This design was run with modified .lib files in place of the original ASAP7 PDK's. Gate delays, capacitances and power were changed (see the excerpt below), so these are not the results of the original ASAP7. The PDK's .lef, .gds and wire RC files are unchanged.

File: config.mk
export PLATFORM = asap7
export DESIGN_NAME = fft64_result_packer
export DESIGN_NICKNAME = d
export VERILOG_FILES = /design/src/rtl/fft64_result_packer.sv
export SDC_FILE = /design/constraint.sdc
export NUM_CORES = 1
export LEC_CHECK = 0
export BUFFER_PORTS_ARGS = -buffer_cell BUFx2_ASAP7_75t_R
export CORE_AREA = 1.2 1.2 24.5 24.7
export CORNER = TC
export CTS_BUF_LIST = BUFx4_ASAP7_75t_R BUFx8_ASAP7_75t_R
export CTS_CLUSTER_DIAMETER = 8
export DETAILED_ROUTE_END_ITERATION = 7
export DIE_AREA = 0 0 25.7 25.9
export PLACE_DENSITY = 0.7
export SLEW_MARGIN = 20
export SYNTH_ARGS = -nofsm -noshare
export SYNTH_HDL_FRONTEND = slang
export SYNTH_SLANG_ARGS = --single-unit
export TC_NLDM_LIB_FILES = /design/modified/asap7sc7p5t_AO_RVT_TT_nldm_211120.lib /design/modified/asap7sc7p5t_INVBUF_RVT_TT_nldm_220122.lib /design/modified/asap7sc7p5t_OA_RVT_TT_nldm_211120.lib /design/modified/asap7sc7p5t_SIMPLE_RVT_TT_nldm_211120.lib /design/modified/asap7sc7p5t_SEQ_RVT_TT_nldm_220123.lib
File: constraint.sdc
# times in ps, capacitances in fF
create_clock -name CLK -period 200 [get_ports CLK]
set_input_delay 40 -clock CLK [delete_from_list [all_inputs] [get_ports CLK]]
set_output_delay 40 -clock CLK [all_outputs]
set_load 0.5 [all_outputs]
File: src/rtl/fft64_result_packer.sv
// fft64_result_packer: packs the fft64 complex output stream into 128-bit words
// (four sign-extended {im, re} lanes per word, 16 words per 64-point frame) and
// buffers up to two finished words in front of the result writer.
module fft64_result_packer #(
    parameter int DW     = 11,
    parameter int LANE_W = 32,
    parameter int LANES  = 4,
    parameter int FRAME  = 64
) (
    input  logic                    CLK,
    input  logic                    RST,
    input  logic                    valid_i,
    input  logic signed [DW-1:0]    xr,
    input  logic signed [DW-1:0]    xi,
    output logic                    full,
    output logic [LANE_W*LANES-1:0] writer_data,
    output logic                    writer_en,
    input  logic                    writer_full,
    output logic                    frame_done,
    output logic                    overflow,
    output logic [1:0]              state
);

    localparam int WORD_W  = LANE_W * LANES;
    localparam int HALF_W  = LANE_W / 2;
    localparam int WPF     = FRAME / LANES;
    localparam int LANE_AW = $clog2(LANES);
    localparam int SAMP_AW = $clog2(FRAME);
    localparam int WORD_AW = $clog2(WPF);

    typedef enum logic [1:0] {
        IDLE  = 2'd0,
        FILL  = 2'd1,
        DRAIN = 2'd2
    } state_t;

    state_t               state_q;
    logic [WORD_W-1:0]    asm_q, asm_d;
    logic [LANE_AW-1:0]   lane_q, lane_d;
    logic [SAMP_AW-1:0]   sample_cnt_q;
    logic [WORD_AW-1:0]   word_cnt_q;
    logic [WORD_W-1:0]    mem_q [2];
    logic                 wr_ptr_q, rd_ptr_q;
    logic [1:0]           count_q, count_d;
    logic                 overflow_q;

    logic                 accept, push, pop;
    logic [LANE_W-1:0]    sample_word;
    logic [WORD_W-1:0]    word_in;

    assign sample_word = {{(HALF_W-DW){xi[DW-1]}}, xi, {(HALF_W-DW){xr[DW-1]}}, xr};

    // full depends only on registered occupancy, so a push can never overrun the queue
    assign full        = (count_q == 2'd2);
    assign accept      = valid_i & ~full;
    assign push        = accept & (lane_q == LANE_AW'(LANES-1));
    assign writer_en   = (count_q != 2'd0) & ~writer_full;
    assign pop         = writer_en;
    assign writer_data = (count_q != 2'd0) ? mem_q[rd_ptr_q] : '0;
    assign frame_done  = writer_en & (word_cnt_q == WORD_AW'(WPF-1));
    assign overflow    = overflow_q;
    assign state       = state_q;

    // Next-state for the lane assembler and the queue occupancy
    always_comb begin
        word_in = asm_q;
        word_in[LANE_W*lane_q +: LANE_W] = sample_word;
        asm_d   = asm_q;
        lane_d  = lane_q;
        if (accept) begin
            if (push) begin
                asm_d  = '0;
                lane_d = '0;
            end else begin
                asm_d  = word_in;
                lane_d = lane_q + 1'b1;
            end
        end
        case ({push, pop})
            2'b10:   count_d = count_q + 2'd1;
            2'b01:   count_d = count_q - 2'd1;
            default: count_d = count_q;
        endcase
    end

    // Datapath registers: assembler, counters, word queue, sticky overflow
    always_ff @(posedge CLK) begin
        if (RST) begin
            asm_q        <= '0;
            lane_q       <= '0;
            sample_cnt_q <= '0;
            word_cnt_q   <= '0;
            wr_ptr_q     <= 1'b0;
            rd_ptr_q     <= 1'b0;
            count_q      <= '0;
            overflow_q   <= 1'b0;
        end else begin
            asm_q   <= asm_d;
            lane_q  <= lane_d;
            count_q <= count_d;
            if (accept)
                sample_cnt_q <= sample_cnt_q + 1'b1;
            if (push) begin
                mem_q[wr_ptr_q] <= word_in;
                wr_ptr_q        <= ~wr_ptr_q;
            end
            if (pop) begin
                rd_ptr_q   <= ~rd_ptr_q;
                word_cnt_q <= word_cnt_q + 1'b1;
            end
            if (valid_i & full)
                overflow_q <= 1'b1;
        end
    end

    // Frame-level debug FSM; DRAIN re-enters FILL directly so frames can run back to back
    always_ff @(posedge CLK) begin
        if (RST) begin
            state_q <= IDLE;
        end else begin
            case (state_q)
                IDLE:  if (accept) state_q <= FILL;
                FILL:  if (accept && sample_cnt_q == SAMP_AW'(FRAME-1)) state_q <= DRAIN;
                DRAIN: begin
                    if (accept)
                        state_q <= FILL;
                    else if (count_q == 2'd0)
                        state_q <= IDLE;
                end
                default: state_q <= IDLE;
            endcase
        end
    end

endmodule

File: asap7_excerpts/config.mk
# Excerpt of asap7/config.mk
# The design's config.mk overrides what is set with ?=.
export DONT_USE_CELLS          = *x1p*_ASAP7* *xp*_ASAP7*
export DONT_USE_CELLS          += SDF* ICG*
export IO_PLACER_H             ?= M4
export IO_PLACER_V             ?= M5
export PLACE_DENSITY ?= 0.60
export MIN_ROUTING_LAYER       ?= M2
export MIN_CLK_ROUTING_LAYER   ?= M4
export MAX_ROUTING_LAYER       ?= M7
File: asap7_excerpts/tech.lef
# Excerpt of asap7/lef/asap7_tech_1x_201209.lef
LAYER M1
  TYPE ROUTING ;
  DIRECTION VERTICAL ;
  PITCH 0.036 ;
  WIDTH 0.018 ;
END M1
LAYER M2
  TYPE ROUTING ;
  DIRECTION HORIZONTAL ;
  WIDTH 0.018 ;
  PITCH 0.045 0.036 ;
END M2
LAYER M3
  TYPE ROUTING ;
  DIRECTION VERTICAL ;
  PITCH 0.036 ;
  WIDTH 0.018 ;
END M3
LAYER M4
  TYPE ROUTING ;
  DIRECTION HORIZONTAL ;
  PITCH 0.048 ;
  WIDTH 0.024 ;
END M4
LAYER M5
  TYPE ROUTING ;
  DIRECTION VERTICAL ;
  PITCH 0.048 ;
  WIDTH 0.024 ;
END M5
LAYER M6
  TYPE ROUTING ;
  DIRECTION HORIZONTAL ;
  PITCH 0.064 ;
  WIDTH 0.032 ;
END M6
LAYER M7
  TYPE ROUTING ;
  DIRECTION VERTICAL ;
  PITCH 0.064 ;
  WIDTH 0.032 ;
  TYPE ROUTING ;
  DIRECTION VERTICAL ;
END M7
# Excerpt of asap7/lef/asap7sc7p5t_28_R_1x_220121a.lef
SITE asap7sc7p5t
  CLASS CORE ;
  SIZE 0.054 BY 0.270 ;
END asap7sc7p5t
File: asap7_excerpts/setRC.tcl
# Excerpt of asap7/setRC.tcl
# Resistance in kohm and capacitance in fF, per um of wire. Final timing uses extracted values instead.
set_layer_rc -layer M2 -resistance 4.62311E-02 -capacitance 1.84542E-01
set_layer_rc -layer M3 -resistance 3.63251E-02 -capacitance 1.53955E-01
set_layer_rc -layer M4 -resistance 2.03083E-02 -capacitance 1.89434E-01
set_layer_rc -layer M5 -resistance 1.93005E-02 -capacitance 1.71593E-01
set_layer_rc -layer M6 -resistance 1.18619E-02 -capacitance 1.76146E-01
set_layer_rc -layer M7 -resistance 1.25311E-02 -capacitance 1.47030E-01
set_wire_rc -signal -resistance 3.23151E-02 -capacitance 1.73323E-01
set_wire_rc -clock -resistance 5.13971E-02 -capacitance 1.44549E-01
File: asap7_excerpts/modified/cells.lib
/* Modified .lib (not the original ASAP7 values) */
/* An excerpt, not the whole library; the values are the modified ones that the flow read. Cells:
   for some kinds of gate, the type with the most instances after synthesis of the first run. It
   also covers part of the worst setup path after layout of the first run. Some of that path's arcs
   have their delay table, with only the index points near the path's slews and loads. The other
   tables are samples, cut to their first index points. Units and nominal conditions, the same in
   each file, are given once. Other cells, attributes and tables are omitted. */
/* /design/modified/asap7sc7p5t_AO_RVT_TT_nldm_211120.lib (modified) */
library (asap7sc7p5t_AO_RVT_TT_nldm_211120) {
  delay_model : table_lookup;
  capacitive_load_unit (1,ff);
  leakage_power_unit : "1pW";
  time_unit : "1ps";
  voltage_unit : "1V";
  nom_voltage : 0.7;
  lu_table_template (delay_template_7x7_x1) {
    variable_1 : input_net_transition;
    variable_2 : total_output_net_capacitance;
  }
  cell (AOI21x1_ASAP7_75t_R) {
    area : 0.11664;
    leakage_power () {
      value : 148.542;
    }
    pin (Y) {
      direction : output;
      function : "(!A1 * !B) + (!A2 * !B)";
      timing () {
        related_pin : "A1";
        timing_sense : negative_unate;
        timing_type : combinational;
        cell_rise (delay_template_7x7_x1) {
          index_1 ("5, 10, 20");
          index_2 ("0.36, 0.72, 1.44");
          values ( \
            "5.59231, 6.63815, 8.6477", \
            "6.44592, 7.48184, 9.50341", \
            "7.71956, 8.96662, 11.2131" \
          );
        }
      }
    }
    pin (A1) {
      direction : input;
      capacitance : 0.85664;
    }
    pin (A2) {
      direction : input;
      capacitance : 0.741733;
    }
    pin (B) {
      direction : input;
      capacitance : 0.873465;
    }
  }
}
/* /design/modified/asap7sc7p5t_INVBUF_RVT_TT_nldm_220122.lib (modified) */
library (asap7sc7p5t_INVBUF_RVT_TT_nldm_211120) {
  lu_table_template (delay_template_7x7_x1) {
    variable_1 : input_net_transition;
    variable_2 : total_output_net_capacitance;
  }
  power_lut_template (power_template_7x7_x1) {
    variable_1 : input_transition_time;
    variable_2 : total_output_net_capacitance;
  }
  cell (BUFx12f_ASAP7_75t_R) {
    area : 0.26244;
    pin (Y) {
      direction : output;
      function : "A";
      timing () {
        related_pin : "A";
        timing_sense : positive_unate;
        timing_type : combinational;
        cell_fall (delay_template_7x7_x1) {
          index_1 ("20, 40");
          index_2 ("5.76, 11.52, 23.04, 46.08");
          values ( \
            "17.9467, 19.904, 23.1655, 28.9683", \
            "22.8987, 24.9207, 28.2724, 34.1328" \
          );
        }
      }
    }
    pin (A) {
      direction : input;
      capacitance : 1.78059;
    }
  }
  cell (BUFx2_ASAP7_75t_R) {
    area : 0.0729;
    leakage_power () {
      value : 264.666;
    }
    pin (Y) {
      direction : output;
      function : "A";
      internal_power () {
        related_pin : "A";
        rise_power (power_template_7x7_x1) {
          index_1 ("5, 10");
          index_2 ("1.44, 2.88");
          values ( \
            "0.248524, 0.260409", \
            "0.243312, 0.25421" \
          );
        }
      }
    }
    pin (A) {
      direction : input;
      capacitance : 0.406052;
    }
  }
  cell (BUFx3_ASAP7_75t_R) {
    area : 0.08748;
    pin (Y) {
      direction : output;
      function : "A";
      timing () {
        related_pin : "A";
        timing_sense : positive_unate;
        timing_type : combinational;
        cell_fall (delay_template_7x7_x1) {
          index_1 ("5, 10, 20, 40");
          index_2 ("1.44, 2.88, 5.76");
          values ( \
            "13.8108, 15.6594, 18.7791", \
            "15.2163, 17.0701, 20.1886", \
            "18.2787, 20.1162, 23.2174", \
            "23.4297, 25.3628, 28.5669" \
          );
        }
      }
    }
    pin (A) {
      direction : input;
      capacitance : 0.478488;
    }
  }
  cell (INVx1_ASAP7_75t_R) {
    area : 0.04374;
    leakage_power () {
      value : 112.038;
    }
    pin (Y) {
      direction : output;
      function : "!A";
      timing () {
        related_pin : "A";
        timing_sense : negative_unate;
        timing_type : combinational;
        cell_rise (delay_template_7x7_x1) {
          index_1 ("5, 10, 20");
          index_2 ("0.72, 1.44");
          values ( \
            "6.21643, 8.85712", \
            "7.82942, 10.4543", \
            "10.4339, 13.7417" \
          );
        }
      }
    }
    pin (A) {
      direction : input;
      capacitance : 0.557935;
    }
  }
}
/* /design/modified/asap7sc7p5t_OA_RVT_TT_nldm_211120.lib (modified) */
library (asap7sc7p5t_OA_RVT_TT_nldm_211120) {
  lu_table_template (delay_template_7x7_x1) {
    variable_1 : input_net_transition;
    variable_2 : total_output_net_capacitance;
  }
  power_lut_template (power_template_7x7_x1) {
    variable_1 : input_transition_time;
    variable_2 : total_output_net_capacitance;
  }
  cell (OA211x2_ASAP7_75t_R) {
    area : 0.11664;
    pin (Y) {
      direction : output;
      function : "(A1 * B * C) + (A2 * B * C)";
      timing () {
        related_pin : "A2";
        timing_sense : positive_unate;
        timing_type : combinational;
        cell_fall (delay_template_7x7_x1) {
          index_1 ("10, 20");
          index_2 ("1.44, 2.88");
          values ( \
            "36.1757, 40.5302", \
            "39.3729, 43.7225" \
          );
        }
      }
    }
    pin (A1) {
      direction : input;
      capacitance : 0.385593;
    }
    pin (A2) {
      direction : input;
      capacitance : 0.408357;
    }
    pin (B) {
      direction : input;
      capacitance : 0.311111;
    }
    pin (C) {
      direction : input;
      capacitance : 0.319519;
    }
  }
  cell (OA21x2_ASAP7_75t_R) {
    area : 0.10206;
    leakage_power () {
      value : 213.386;
    }
    pin (Y) {
      direction : output;
      function : "(A1 * B) + (A2 * B)";
      internal_power () {
        related_pin : "B";
        when : "(!A1 * A2)";
        rise_power (power_template_7x7_x1) {
          index_1 ("5, 10, 20");
          index_2 ("1.44, 2.88");
          values ( \
            "0.226554, 0.237502", \
            "0.221724, 0.232342", \
            "0.216266, 0.221182" \
          );
        }
      }
    }
    pin (A1) {
      direction : input;
      capacitance : 0.4382;
    }
    pin (A2) {
      direction : input;
      capacitance : 0.462064;
    }
    pin (B) {
      direction : input;
      capacitance : 0.452397;
    }
  }
}
/* /design/modified/asap7sc7p5t_SIMPLE_RVT_TT_nldm_211120.lib (modified) */
library (asap7sc7p5t_SIMPLE_RVT_TT_nldm_211120) {
  lu_table_template (delay_template_7x7_x1) {
    variable_1 : input_net_transition;
    variable_2 : total_output_net_capacitance;
  }
  cell (AND3x1_ASAP7_75t_R) {
    area : 0.08748;
    leakage_power () {
      value : 233.763;
    }
    pin (Y) {
      direction : output;
      function : "(A * B * C)";
      timing () {
        related_pin : "A";
        timing_sense : positive_unate;
        timing_type : combinational;
        cell_rise (delay_template_7x7_x1) {
          index_1 ("5, 10, 20");
          index_2 ("0.72, 1.44");
          values ( \
            "14.6751, 17.2094", \
            "15.5433, 18.1092", \
            "17.4636, 19.9557" \
          );
        }
      }
    }
    pin (A) {
      direction : input;
      capacitance : 0.619243;
    }
    pin (B) {
      direction : input;
      capacitance : 0.580666;
    }
    pin (C) {
      direction : input;
      capacitance : 0.579904;
    }
  }
  cell (NAND2x1_ASAP7_75t_R) {
    area : 0.08748;
    leakage_power () {
      value : 156.013;
    }
    pin (Y) {
      direction : output;
      function : "(!A) + (!B)";
      timing () {
        related_pin : "A";
        timing_sense : negative_unate;
        timing_type : combinational;
        cell_rise (delay_template_7x7_x1) {
          index_1 ("5, 10");
          index_2 ("0.72, 1.44");
          values ( \
            "6.12249, 7.87137", \
            "7.13457, 8.94086" \
          );
        }
      }
    }
    pin (A) {
      direction : input;
      capacitance : 0.891165;
    }
    pin (B) {
      direction : input;
      capacitance : 0.891298;
    }
  }
  cell (NOR2x1_ASAP7_75t_R) {
    area : 0.08748;
    leakage_power () {
      value : 197.771;
    }
    pin (Y) {
      direction : output;
      function : "(!A * !B)";
      timing () {
        related_pin : "A";
        timing_sense : negative_unate;
        timing_type : combinational;
        cell_rise (delay_template_7x7_x1) {
          index_1 ("5, 10");
          index_2 ("0.72, 1.44, 2.88");
          values ( \
            "7.69181, 10.017, 14.5977", \
            "8.93795, 11.2815, 15.886" \
          );
        }
      }
    }
    pin (A) {
      direction : input;
      capacitance : 1.09148;
    }
    pin (B) {
      direction : input;
      capacitance : 1.10873;
    }
  }
  cell (OR5x1_ASAP7_75t_R) {
    area : 0.11664;
    leakage_power () {
      value : 195.128;
    }
    pin (Y) {
      direction : output;
      function : "(A) + (B) + (C) + (D) + (E)";
      timing () {
        related_pin : "A";
        timing_sense : positive_unate;
        timing_type : combinational;
        cell_rise (delay_template_7x7_x1) {
          index_1 ("5, 10");
          index_2 ("0.72, 1.44");
          values ( \
            "11.5789, 13.8446", \
            "12.791, 15.0388" \
          );
        }
      }
    }
    pin (A) {
      direction : input;
      capacitance : 0.57866;
    }
    pin (B) {
      direction : input;
      capacitance : 0.526027;
    }
    pin (C) {
      direction : input;
      capacitance : 0.524167;
    }
    pin (D) {
      direction : input;
      capacitance : 0.524872;
    }
    pin (E) {
      direction : input;
      capacitance : 0.566657;
    }
  }
  cell (XNOR2x2_ASAP7_75t_R) {
    area : 0.16038;
    leakage_power () {
      value : 302.767;
    }
    pin (Y) {
      direction : output;
      function : "(A * B) + (!A * !B)";
      timing () {
        related_pin : "A";
        timing_sense : positive_unate;
        timing_type : combinational;
        when : "B";
        cell_rise (delay_template_7x7_x1) {
          index_1 ("5, 10, 20");
          index_2 ("1.44, 2.88");
          values ( \
            "22.3441, 26.115", \
            "23.5222, 27.2926", \
            "25.8161, 29.574" \
          );
        }
      }
    }
    pin (A) {
      direction : input;
      capacitance : 1.12828;
    }
    pin (B) {
      direction : input;
      capacitance : 1.0908;
    }
  }
}
/* /design/modified/asap7sc7p5t_SEQ_RVT_TT_nldm_220123.lib (modified) */
library (asap7sc7p5t_SEQ_RVT_TT_nldm_220123) {
  lu_table_template (delay_template_7x7) {
    variable_1 : input_net_transition;
    variable_2 : total_output_net_capacitance;
  }
  power_lut_template (passive_power_template_7x1) {
    variable_1 : input_transition_time;
  }
  cell (DFFHQNx1_ASAP7_75t_R) {
    area : 0.2916;
    leakage_power () {
      value : 342.308;
    }
    pin (QN) {
      direction : output;
      function : "IQN";
    }
    pin (CLK) {
      direction : input;
      capacitance : 0.488978;
      internal_power () {
        when : "(!D * !QN)";
        fall_power (passive_power_template_7x1) {
          index_1 ("5, 10, 20");
          values ( \
            "0.631221, 0.627446, 0.620957" \
          );
        }
      }
    }
    pin (D) {
      direction : input;
      capacitance : 0.575587;
    }
    ff (IQN,IQNN) {
      clocked_on : "CLK";
      next_state : "!D";
    }
  }
  cell (DFFHQNx3_ASAP7_75t_R) {
    area : 0.32076;
    pin (QN) {
      direction : output;
      function : "IQN";
      timing () {
        related_pin : "CLK";
        timing_sense : non_unate;
        timing_type : rising_edge;
        cell_fall (delay_template_7x7) {
          index_1 ("5, 10, 20");
          index_2 ("1.44, 2.88");
          values ( \
            "45.9423, 49.3988", \
            "47.1745, 50.6229", \
            "49.502, 52.9528" \
          );
        }
      }
    }
    pin (CLK) {
      direction : input;
      capacitance : 0.48952;
    }
    pin (D) {
      direction : input;
      capacitance : 0.57544;
    }
    ff (IQN,IQNN) {
      clocked_on : "CLK";
      next_state : "!D";
    }
  }
}
# results with the modified .lib
Cells and area after synthesis of the first run, for the excerpt's cell types
Instances and area
  DFFHQNx1: number 373, total area 108.767 sq um
  INVx1: number 324, total area 14.172 sq um
  BUFx2: number 293, total area 21.360 sq um
  OA21x2: number 271, total area 27.658 sq um
  OR5x1: number 148, total area 17.263 sq um
  NAND2x1: number 136, total area 11.897 sq um
  OA211x2: number 133, total area 15.513 sq um
  AOI21x1: number 98, total area 11.431 sq um
  AND3x1: number 90, total area 7.873 sq um
  NOR2x1: number 49, total area 4.287 sq um
  BUFx3: number 14, total area 1.225 sq um
  XNOR2x2: number 3, total area 0.481 sq um
  BUFx12f: number 2, total area 0.525 sq um
  other types (22): number 240, total area 26.361 sq um
  all cells: number 2174, total area 268.811 sq um

Slew, load and delay along the final worst setup path of the first run
With extracted wires. A load is pins plus wire; the timer also models wire resistance, so a delay can differ from the table's value at that load.
Start of the path
  path type: register -> output
  launch clock arrival: 67.1 ps
Arcs
  DFFHQNx3: timing arc CLK -> QN, transitions rise -> fall, wire delay to the input 0.0 ps, slew at the input 10.8 ps, fanout 2, load capacitance 2.85 fF, arc delay 50.7 ps, output arrival 117.8 ps
  BUFx12f: timing arc A -> Y, transitions fall -> fall, wire delay to the input 0.2 ps, slew at the input 22.1 ps, fanout 15, load capacitance 24.81 fF, arc delay 20.4 ps, output arrival 138.4 ps
  BUFx12f: timing arc A -> Y, transitions fall -> fall, wire delay to the input 7.5 ps, slew at the input 30.2 ps, fanout 23, load capacitance 16.90 fF, arc delay 22.6 ps, output arrival 168.5 ps
  OA211x2: timing arc A2 -> Y, transitions fall -> fall, wire delay to the input 4.1 ps, slew at the input 19.3 ps, fanout 1, load capacitance 1.64 fF, arc delay 39.7 ps, output arrival 212.3 ps
  BUFx3: timing arc A -> Y, transitions fall -> fall, wire delay to the input 0.4 ps, slew at the input 17.8 ps, fanout 1, load capacitance 0.76 fF, arc delay 16.7 ps, output arrival 229.4 ps
End of the path
  data arrival time: 229.4 ps
  data required time: 160.0 ps
  slack: -69.4 ps

# results with the modified .lib
==> results of run 1 <==
kinds of logic (layout without fill, tap and decap cells):
kind of cell / Yosys count / after routing / share of synthesized area [%]
AO/OA/AOI/OAI: 565 / 565 / 23.2
flip-flops: 373 / 373 / 40.5
XOR/XNOR: 5 / 5 / 0.298
buffers and inverters: 674 / 723 / 15.8
AND/OR/NAND/NOR: 557 / 557 / 20.2
Yosys cell counts (3+ instances only):
| cell type | count | area share [%] |
|---|---|---|
| AND2x2 | 43 | 1.4 |
| OA21x2 | 271 | 10 |
| OR4x1 | 44 | 1.7 |
| NAND2x1 | 136 | 4.4 |
| DFFHQNx1 | 373 | 40 |
| AND4x1 | 4 | 0.15 |
| BUFx3 | 14 | 0.46 |
| INVx3 | 3 | 0.081 |
| AND3x1 | 90 | 2.9 |
| BUFx2 | 293 | 7.9 |
| AOI21x1 | 98 | 4.3 |
| OR3x1 | 5 | 0.16 |
| OA211x2 | 133 | 5.8 |
| OR4x2 | 4 | 0.17 |
| OAI22x1 | 32 | 1.7 |
| XNOR2x2 | 3 | 0.18 |
| OR2x2 | 29 | 0.94 |
| BUFx4f | 8 | 0.35 |
| NOR2x1 | 49 | 1.6 |
| INVx1 | 324 | 5.3 |
| INVx2 | 3 | 0.065 |
| BUFx6f | 27 | 1.5 |
| OR5x1 | 148 | 6.4 |
| AO21x1 | 25 | 0.81 |
critical path, cell delays in order, from the launching register on:
cell and delay, ps:
DFFHQNx3 51, BUFx12f 20, BUFx12f 23, OA211x2 40, BUFx3 17
through the flow:
stage                     instances  TNS, ps  area [sq um]  hold slack, ps
after floorplan                2174        0           269            33.4
after global placement         2296    -13.9           274            33.9
after detailed placement       2296    -19.6           274            34.3
after CTS                      2393    -8556           288            3.90
after global routing           2395    -9757           290            4.06
final                          2395    -8286           290            7.93
what timing repair did:
item | 4_1_cts | 5_1_grt
pin swaps | 2 | 18
setup buffers | 2 | 1
hold endpoints to repair | 1 | 0
resized for setup | 80 | 26
cloned | 0 | 1
endpoints found under the setup margin | 137 | 292
hold buffers | 2 | 0
power breakdown:
part           internal [mW]  switching, mW  leakage [nW]
logic                  0.656          0.410           351
registers               2.98          0.186           125
clock network           1.50          0.786          30.4
worst max-delay path by stage:
stage	from	cells after the start	slack [ps]	end
after floorplan	flip-flop	6	2	writer_data[100]
after global placement	RST	7	-1	mem_q[0][31]$_DFFE_PP_
after detailed placement	RST	7	-1	mem_q[0][31]$_DFFE_PP_
after CTS	flip-flop	5	-70	writer_data[83]
after global routing	flip-flop	5	-79	writer_data[117]
final	flip-flop	4	-69	writer_data[97]
registers in the layout (all words and copies together) (netlist names), named ones only:
register / cells
mem_q: 256
asm_q: 97
sample_cnt_q: 6
word_cnt_q: 4
count_q: 2
lane_q: 2
state: 2
overflow: 1
rd_ptr_q: 1
wr_ptr_q: 1
cell type report:
| type | instances | area (sq um) |
|---|---|---|
| fill | 2742 | 249 |
| multi-input combinational | 1127 | 118 |
| sequential | 373 | 109 |
| timing repair buffer | 300 | 31.9 |
| inverter | 330 | 14.7 |
| clock buffer | 64 | 10.8 |
| tap | 172 | 5.02 |
| clock inverter | 29 | 1.41 |
per-layer routing:
metal | wire [um] | share of wire, %
M7 | 0 | 0
M3 | 2860 | 48
M2 | 2320 | 39
M5 | 188 | 3.2
M4 | 586 | 9.8
M6 | 0 | 0
==> summary.md, run 1 <==
| Metric | Value |
|---|---|
| CP Launch Type | flip-flop |
| Initial Util | 49.9% |
| CTS Buffer Depth | 3 |
| Die Height | 25.9 um |
| Flops & latches, synth | 373 |
| Worst Hold Class | input pin to flip-flop |
| CP max FO | 23 |
| Max cap viols | 0 |
| Pre-CTS WS | -1.31 ps |
| Yosys cell types | 35 |
| Worst Max-Slew Pin Slew | 91.8 ps |
| Violated checks | setup timing |
| Req. time, crit path | 160 ps |
| Area of the mapped netlist | approximately 270 sq um |
| Final setup viols | 145 |
| Drt first pass iters | 4 |
| Hold path depth | 3 |
| CTS Buf Count | 56 |
| Max Fclk | 3710 MHz |
| Vias per Instance | 7.93 |
| RSZ-0062 raised after global routing | true |
| Top Ports | 160 |
| GR peak layer | M2 |
| Post-Route WL | between 5 and 6 mm |
| Period utilization | 135% |
| Warnings from Yosys | 1 |
| Reg2reg end | mem_q[0][126]$_DFFE_PP_ |
| RD Place Congestion | 0.559 |
| GRT overflow | 0 |
| Register-to-Register Path Depth | 6 |
| Sequential area share after synthesis | a little over 40% |
| ANT nets after route | 0 |
| Fin util | 53.8% |
| PD cells | 22500 nW/um^2 |
| Row Count | 86 |
| Post-route worst setup slack | -69.4 ps |
| Core ar. | 539 sq um |
| Tot Pwr | 6.52 mW |
| Wire per inst | about 2.5 um |
| Share of cells above drive strength 1 | 39.2% |
| Synth Net Count | 2200 |
| Vias in the first global route | about 17000 |
| Critical Path End Type | output port |
| Commonest non-fill, non-tap cell in the layout | DFFHQNx1 |
| Ys async rst share | 0% |
| Skew-Pair Late Insertion Delay | 68 ps |
| First-pass GRT wire length | between 9 and 10 mm |
| Synth Flop Type | DFFHQNx1 |
| Area Growth Syn to Fin | 7.98% |
| DR vias | 19000 |
| Nets | ~2200 |
| Die area | 666 sq um |
| TritonCTS clock tree | built |
| Hpwl dp | approximately 4.1 mm |
| GR Util All Layers | between 10% and 20% |
| Hold Crit Start | valid_i |
| Most frequent cells in the layout | DFFHQNx1 (370), INVx1 (345), OA21x2 (271) |
| Worst setup path class | flip-flop to output port |
| M4 Use GR | 2.51% |
| Pin count of the biggest net entering global routing | 69 |
| Static Leak | 506 nW |
| Final Max Slew Viols | 0 |
| Relative slew slack | between 70% and 80% |
| WP data arrival | ~230 ps |
| Post-synthesis cell count | approximately 2200 |
| Antenna cells | 0 |
| R2r startpoint | lane_q[1]$_SDFFE_PP0P_ |
| H-tree Lvls | 2 |
| GR Layer Usage M2 | 24.8% |
| Period minus WS final | 269 ps |
| Hold Path End | overflow$_SDFFE_PP0P_ |
| Die Width | around 26 um |
| Status | finished with violations |
| CTS clk-pin slew, worst paths | 11 ps |
| Sink Count | 373 |
| Post-Syn Area per Cell | 0.124 sq um |
| FF-to-FF setup slack | -3 ps |
| M3 usage | about a fifth |
| VDD IR max | 6.74 mV |
| Root Driver | BUFx8 |
| Final hold violations | 0 |
| Clock skew | 4.56 ps |
| Iter 0 DRT Violations | 346 |
| DRC viols | 0 |
| PortBufs | between 150 and 200 |
No activity file was read; power rests on OpenSTA's default activity.
==> run 2, diff against run 1 <==
CTS_BUF_LIST = unset   (was BUFx4_ASAP7_75t_R BUFx8_ASAP7_75t_R)
PLACE_DENSITY = 0.74   (was 0.7)
# results with the modified .lib
==> run 2 against run 1 <==
Via count shrank 1.3%. Maximum frequency shrank 2.7%. Sequential cell count is the same. The run still ends with setup timing unresolved. First-iteration DRC count grew 46%. Clock skew grew 3.6 ps. Setup slack lost 7.6 ps. Die area is the same. Cell count shrank 2.4%. Count of clock-buffer cells in the layout shrank 27. Global-route usage shrank 0.098 points. Sequential share of layout area is essentially flat.
==> summary.md, run 2 (same netlist as run 1, synthesis figures left out) <==
| Metric | Value |
|---|---|
| Status | finished with violations (unchanged) |
| Violated checks | setup timing (unchanged) |
| Skew-Pair Late Insertion Delay | 75 ps (was 68 ps) |
| Worst setup path class | flip-flop to output port (unchanged) |
| Vias per Instance | 8.02 (was 7.93) |
| Fin util | 53.8% (about the same) |
| Reg2reg end | mem_q[1][83]$_DFFE_PP_ (was mem_q[0][126]$_DFFE_PP_) |
| Hold path depth | 3 (unchanged) |
| Final instance area | 290 sq um (about the same) |
| Setup TNS | -12455 ps (was -8286 ps) |
| DR top layer | M6 (was M5) |
| Row Count | 86 (unchanged) |
| Die Height | 25.9 um (unchanged) |
| RD Place Congestion | 0.576 (was 0.559) |
| Share of cells above drive strength 1 | 38.7% (was 39.2%) |
| Top Ports | 160 (unchanged) |
| R2r startpoint | count_q[1]$_SDFFE_PP0P_ (was lane_q[1]$_SDFFE_PP0P_) |
| Max Fclk | 3610 MHz (was 3710 MHz) |
| Final setup viols | 442 (was 145) |
| Die area | 666 sq um (unchanged) |
| Wire length on M3 | 2.90 mm (was 2.86 mm) |
| First-pass GRT wire length | 9.07 mm (about the same) |
| Worst Hold Class | input pin to flip-flop (unchanged) |
| Max cap viols | 0 (unchanged) |
| Relative slew slack | 58.6% (was 71.3%) |
| Most frequent cells in the layout | DFFHQNx1 (370), INVx1 (323), OA21x2 (271) (was DFFHQNx1 (370), INVx1 (345), OA21x2 (271)) |
| PD cells | 23000 nW/um^2 (was 22500 nW/um^2) |
| GR Util All Layers | 10.4% (was 10.5%) |
| Clock skew | 8.13 ps (was 4.56 ps) |
| Static Leak | 513 nW (was 506 nW) |
| Iter 0 DRT Violations | 505 (was 346) |
| Worst Max-Slew Pin Slew | 132 ps (was 91.8 ps) |
| Period utilization | 139% (was 135%) |
| Commonest non-fill, non-tap cell in the layout | DFFHQNx1 (unchanged) |
| Register-to-Register Path Depth | 7 (was 6) |
| Post-Place Cell Area | 270 sq um (was 274 sq um) |
| DR vias | 18700 (was 19000) |
| M4 wire length | 682 um (was 586 um) |
| Nets | 2170 (was 2214) |
| CTS Buf Count | 28 (was 56) |
| Sink Count | 373 (unchanged) |
| Initial Util | 49.9% (unchanged) |
| Biggest regs | mem_q (256), asm_q (97), sample_cnt_q (6) (unchanged) |
| Hold Crit Start | RST (was valid_i) |
| Dpl cells | 2266 (was 2296) |
| Final hold violations | 0 (unchanged) |
| Pin count of the biggest net entering global routing | 116 (was 69) |
| H-tree Lvls | 1 (was 2) |
| GRT overflow | 0 (unchanged) |
| FF-to-FF setup slack | -25 ps (was -3 ps) |
| Top reg by flops | mem_q (unchanged) |
| Core ar. | 539 sq um (unchanged) |
| TritonCTS clock tree | built (unchanged) |
| Post-route worst setup slack | -77.0 ps (was -69.4 ps) |
| Die Width | 25.7 um (unchanged) |
| PortBufs | 159 (unchanged) |
| Period minus WS final | 277 ps (was 269 ps) |
| Area Growth Syn to Fin | 7.84% (was 7.98%) |
| CP Launch Type | flip-flop (unchanged) |
| CTS clk-pin slew, worst paths | 12 ps (was 11 ps) |
| Hold Path End | asm_q[93]$_SDFFE_PP0P_ (was overflow$_SDFFE_PP0P_) |
| Req. time, crit path | 160 ps (about the same) |
| RSZ-0062 raised after global routing | true (unchanged) |
| Critical Path End Type | output port (unchanged) |
| Hpwl dp | 3.97 mm (was 4.06 mm) |
| Post-Route WL | 6.01 mm (was 5.95 mm) |
| CTS Buffer Depth | 3 (unchanged) |
| WP data arrival | 237 ps (was 229 ps) |
| Max reg flops | 256 (unchanged) |
| CP max FO | 12 (was 23) |
| Root Driver | BUFx8 (unchanged) |
| DRC viols | 0 (unchanged) |
| VDD IR max | 7.86 mV (was 6.74 mV) |
| Vias in the first global route | 16600 (was 16800) |
| Final Max Slew Viols | 0 (unchanged) |
| ANT nets after route | 0 (unchanged) |
| Antenna cells | 0 (unchanged) |
| M2 wire length | 2.31 mm (was 2.32 mm) |
| Drt first pass iters | 4 (unchanged) |
| Wire per inst | 2.57 um (was 2.49 um) |
| Final non-filler cell total | 2338 (was 2395) |
[run 2: worst max-delay path: stages, from the launching register on]
cell      delay (ps)
DFFHQNx3          50
BUFx12f           19
BUFx12f           21
NAND2x1            4
OA211x2           40
BUFx3             16
[run 2: final cells by class]
class                   instances  area, sq um
fillers                      2590          249
multi-input cells            1127          118
flip-flops and latches        373          109
repair buffers                284         30.4
inverters                     330         14.6
clock buffers                  37         10.2
well taps                     172         5.02
clock inverters                15         3.02
[run 2: how the worst max path moves through the flow]
stage | startpoint | slack, ps | to | depth (start not counted)
after global routing | flip-flop | -85 | writer_data[53] | 5
after detailed placement | flip-flop | 1 | writer_data[101] | 5
after CTS | flip-flop | -78 | writer_data[113] | 5
final | flip-flop | -77 | writer_data[53] | 5
after floorplan | flip-flop | 2 | writer_data[100] | 6
after global placement | flip-flop | 0.7 | writer_data[106] | 3
[run 2: through the flow]
stage               total power, mW  hold slack [ps]  setup slack, ps
floorplan                      4.14             33.4             2.23
global placement               4.23             34.1            0.686
detailed placement             4.25             34.4             1.47
CTS                            6.66             3.43            -78.1
global route                   6.79             3.32            -85.3
finish                         6.66             7.24            -77.0
[run 2: what timing repair did]
item,4_1_cts,5_1_grt
setup buffers,4,7
gates cloned,3,4
hold buffers,2,0
resized for setup,97,48
setup endpoints to repair,131,422
pin swaps,7,8
hold endpoints to repair,1,0
[run 2: report_power, final]
part	switching [mW]	total (mW)	internal (mW)
sequential	0.186	3.16	2.98
clock	0.868	2.46	1.59
combinational	0.410	1.04	0.633
total	1.46	6.66	5.20
[run 2: per-layer routing]
layer / vias up / track usage [%]
M7: - / 0
M1: 7193 / -
M6: 0 / 0
M4: 150 / 2.79
M2: 10200 / 25.0
M3: 1208 / 21.1
M5: 2 / 1.42
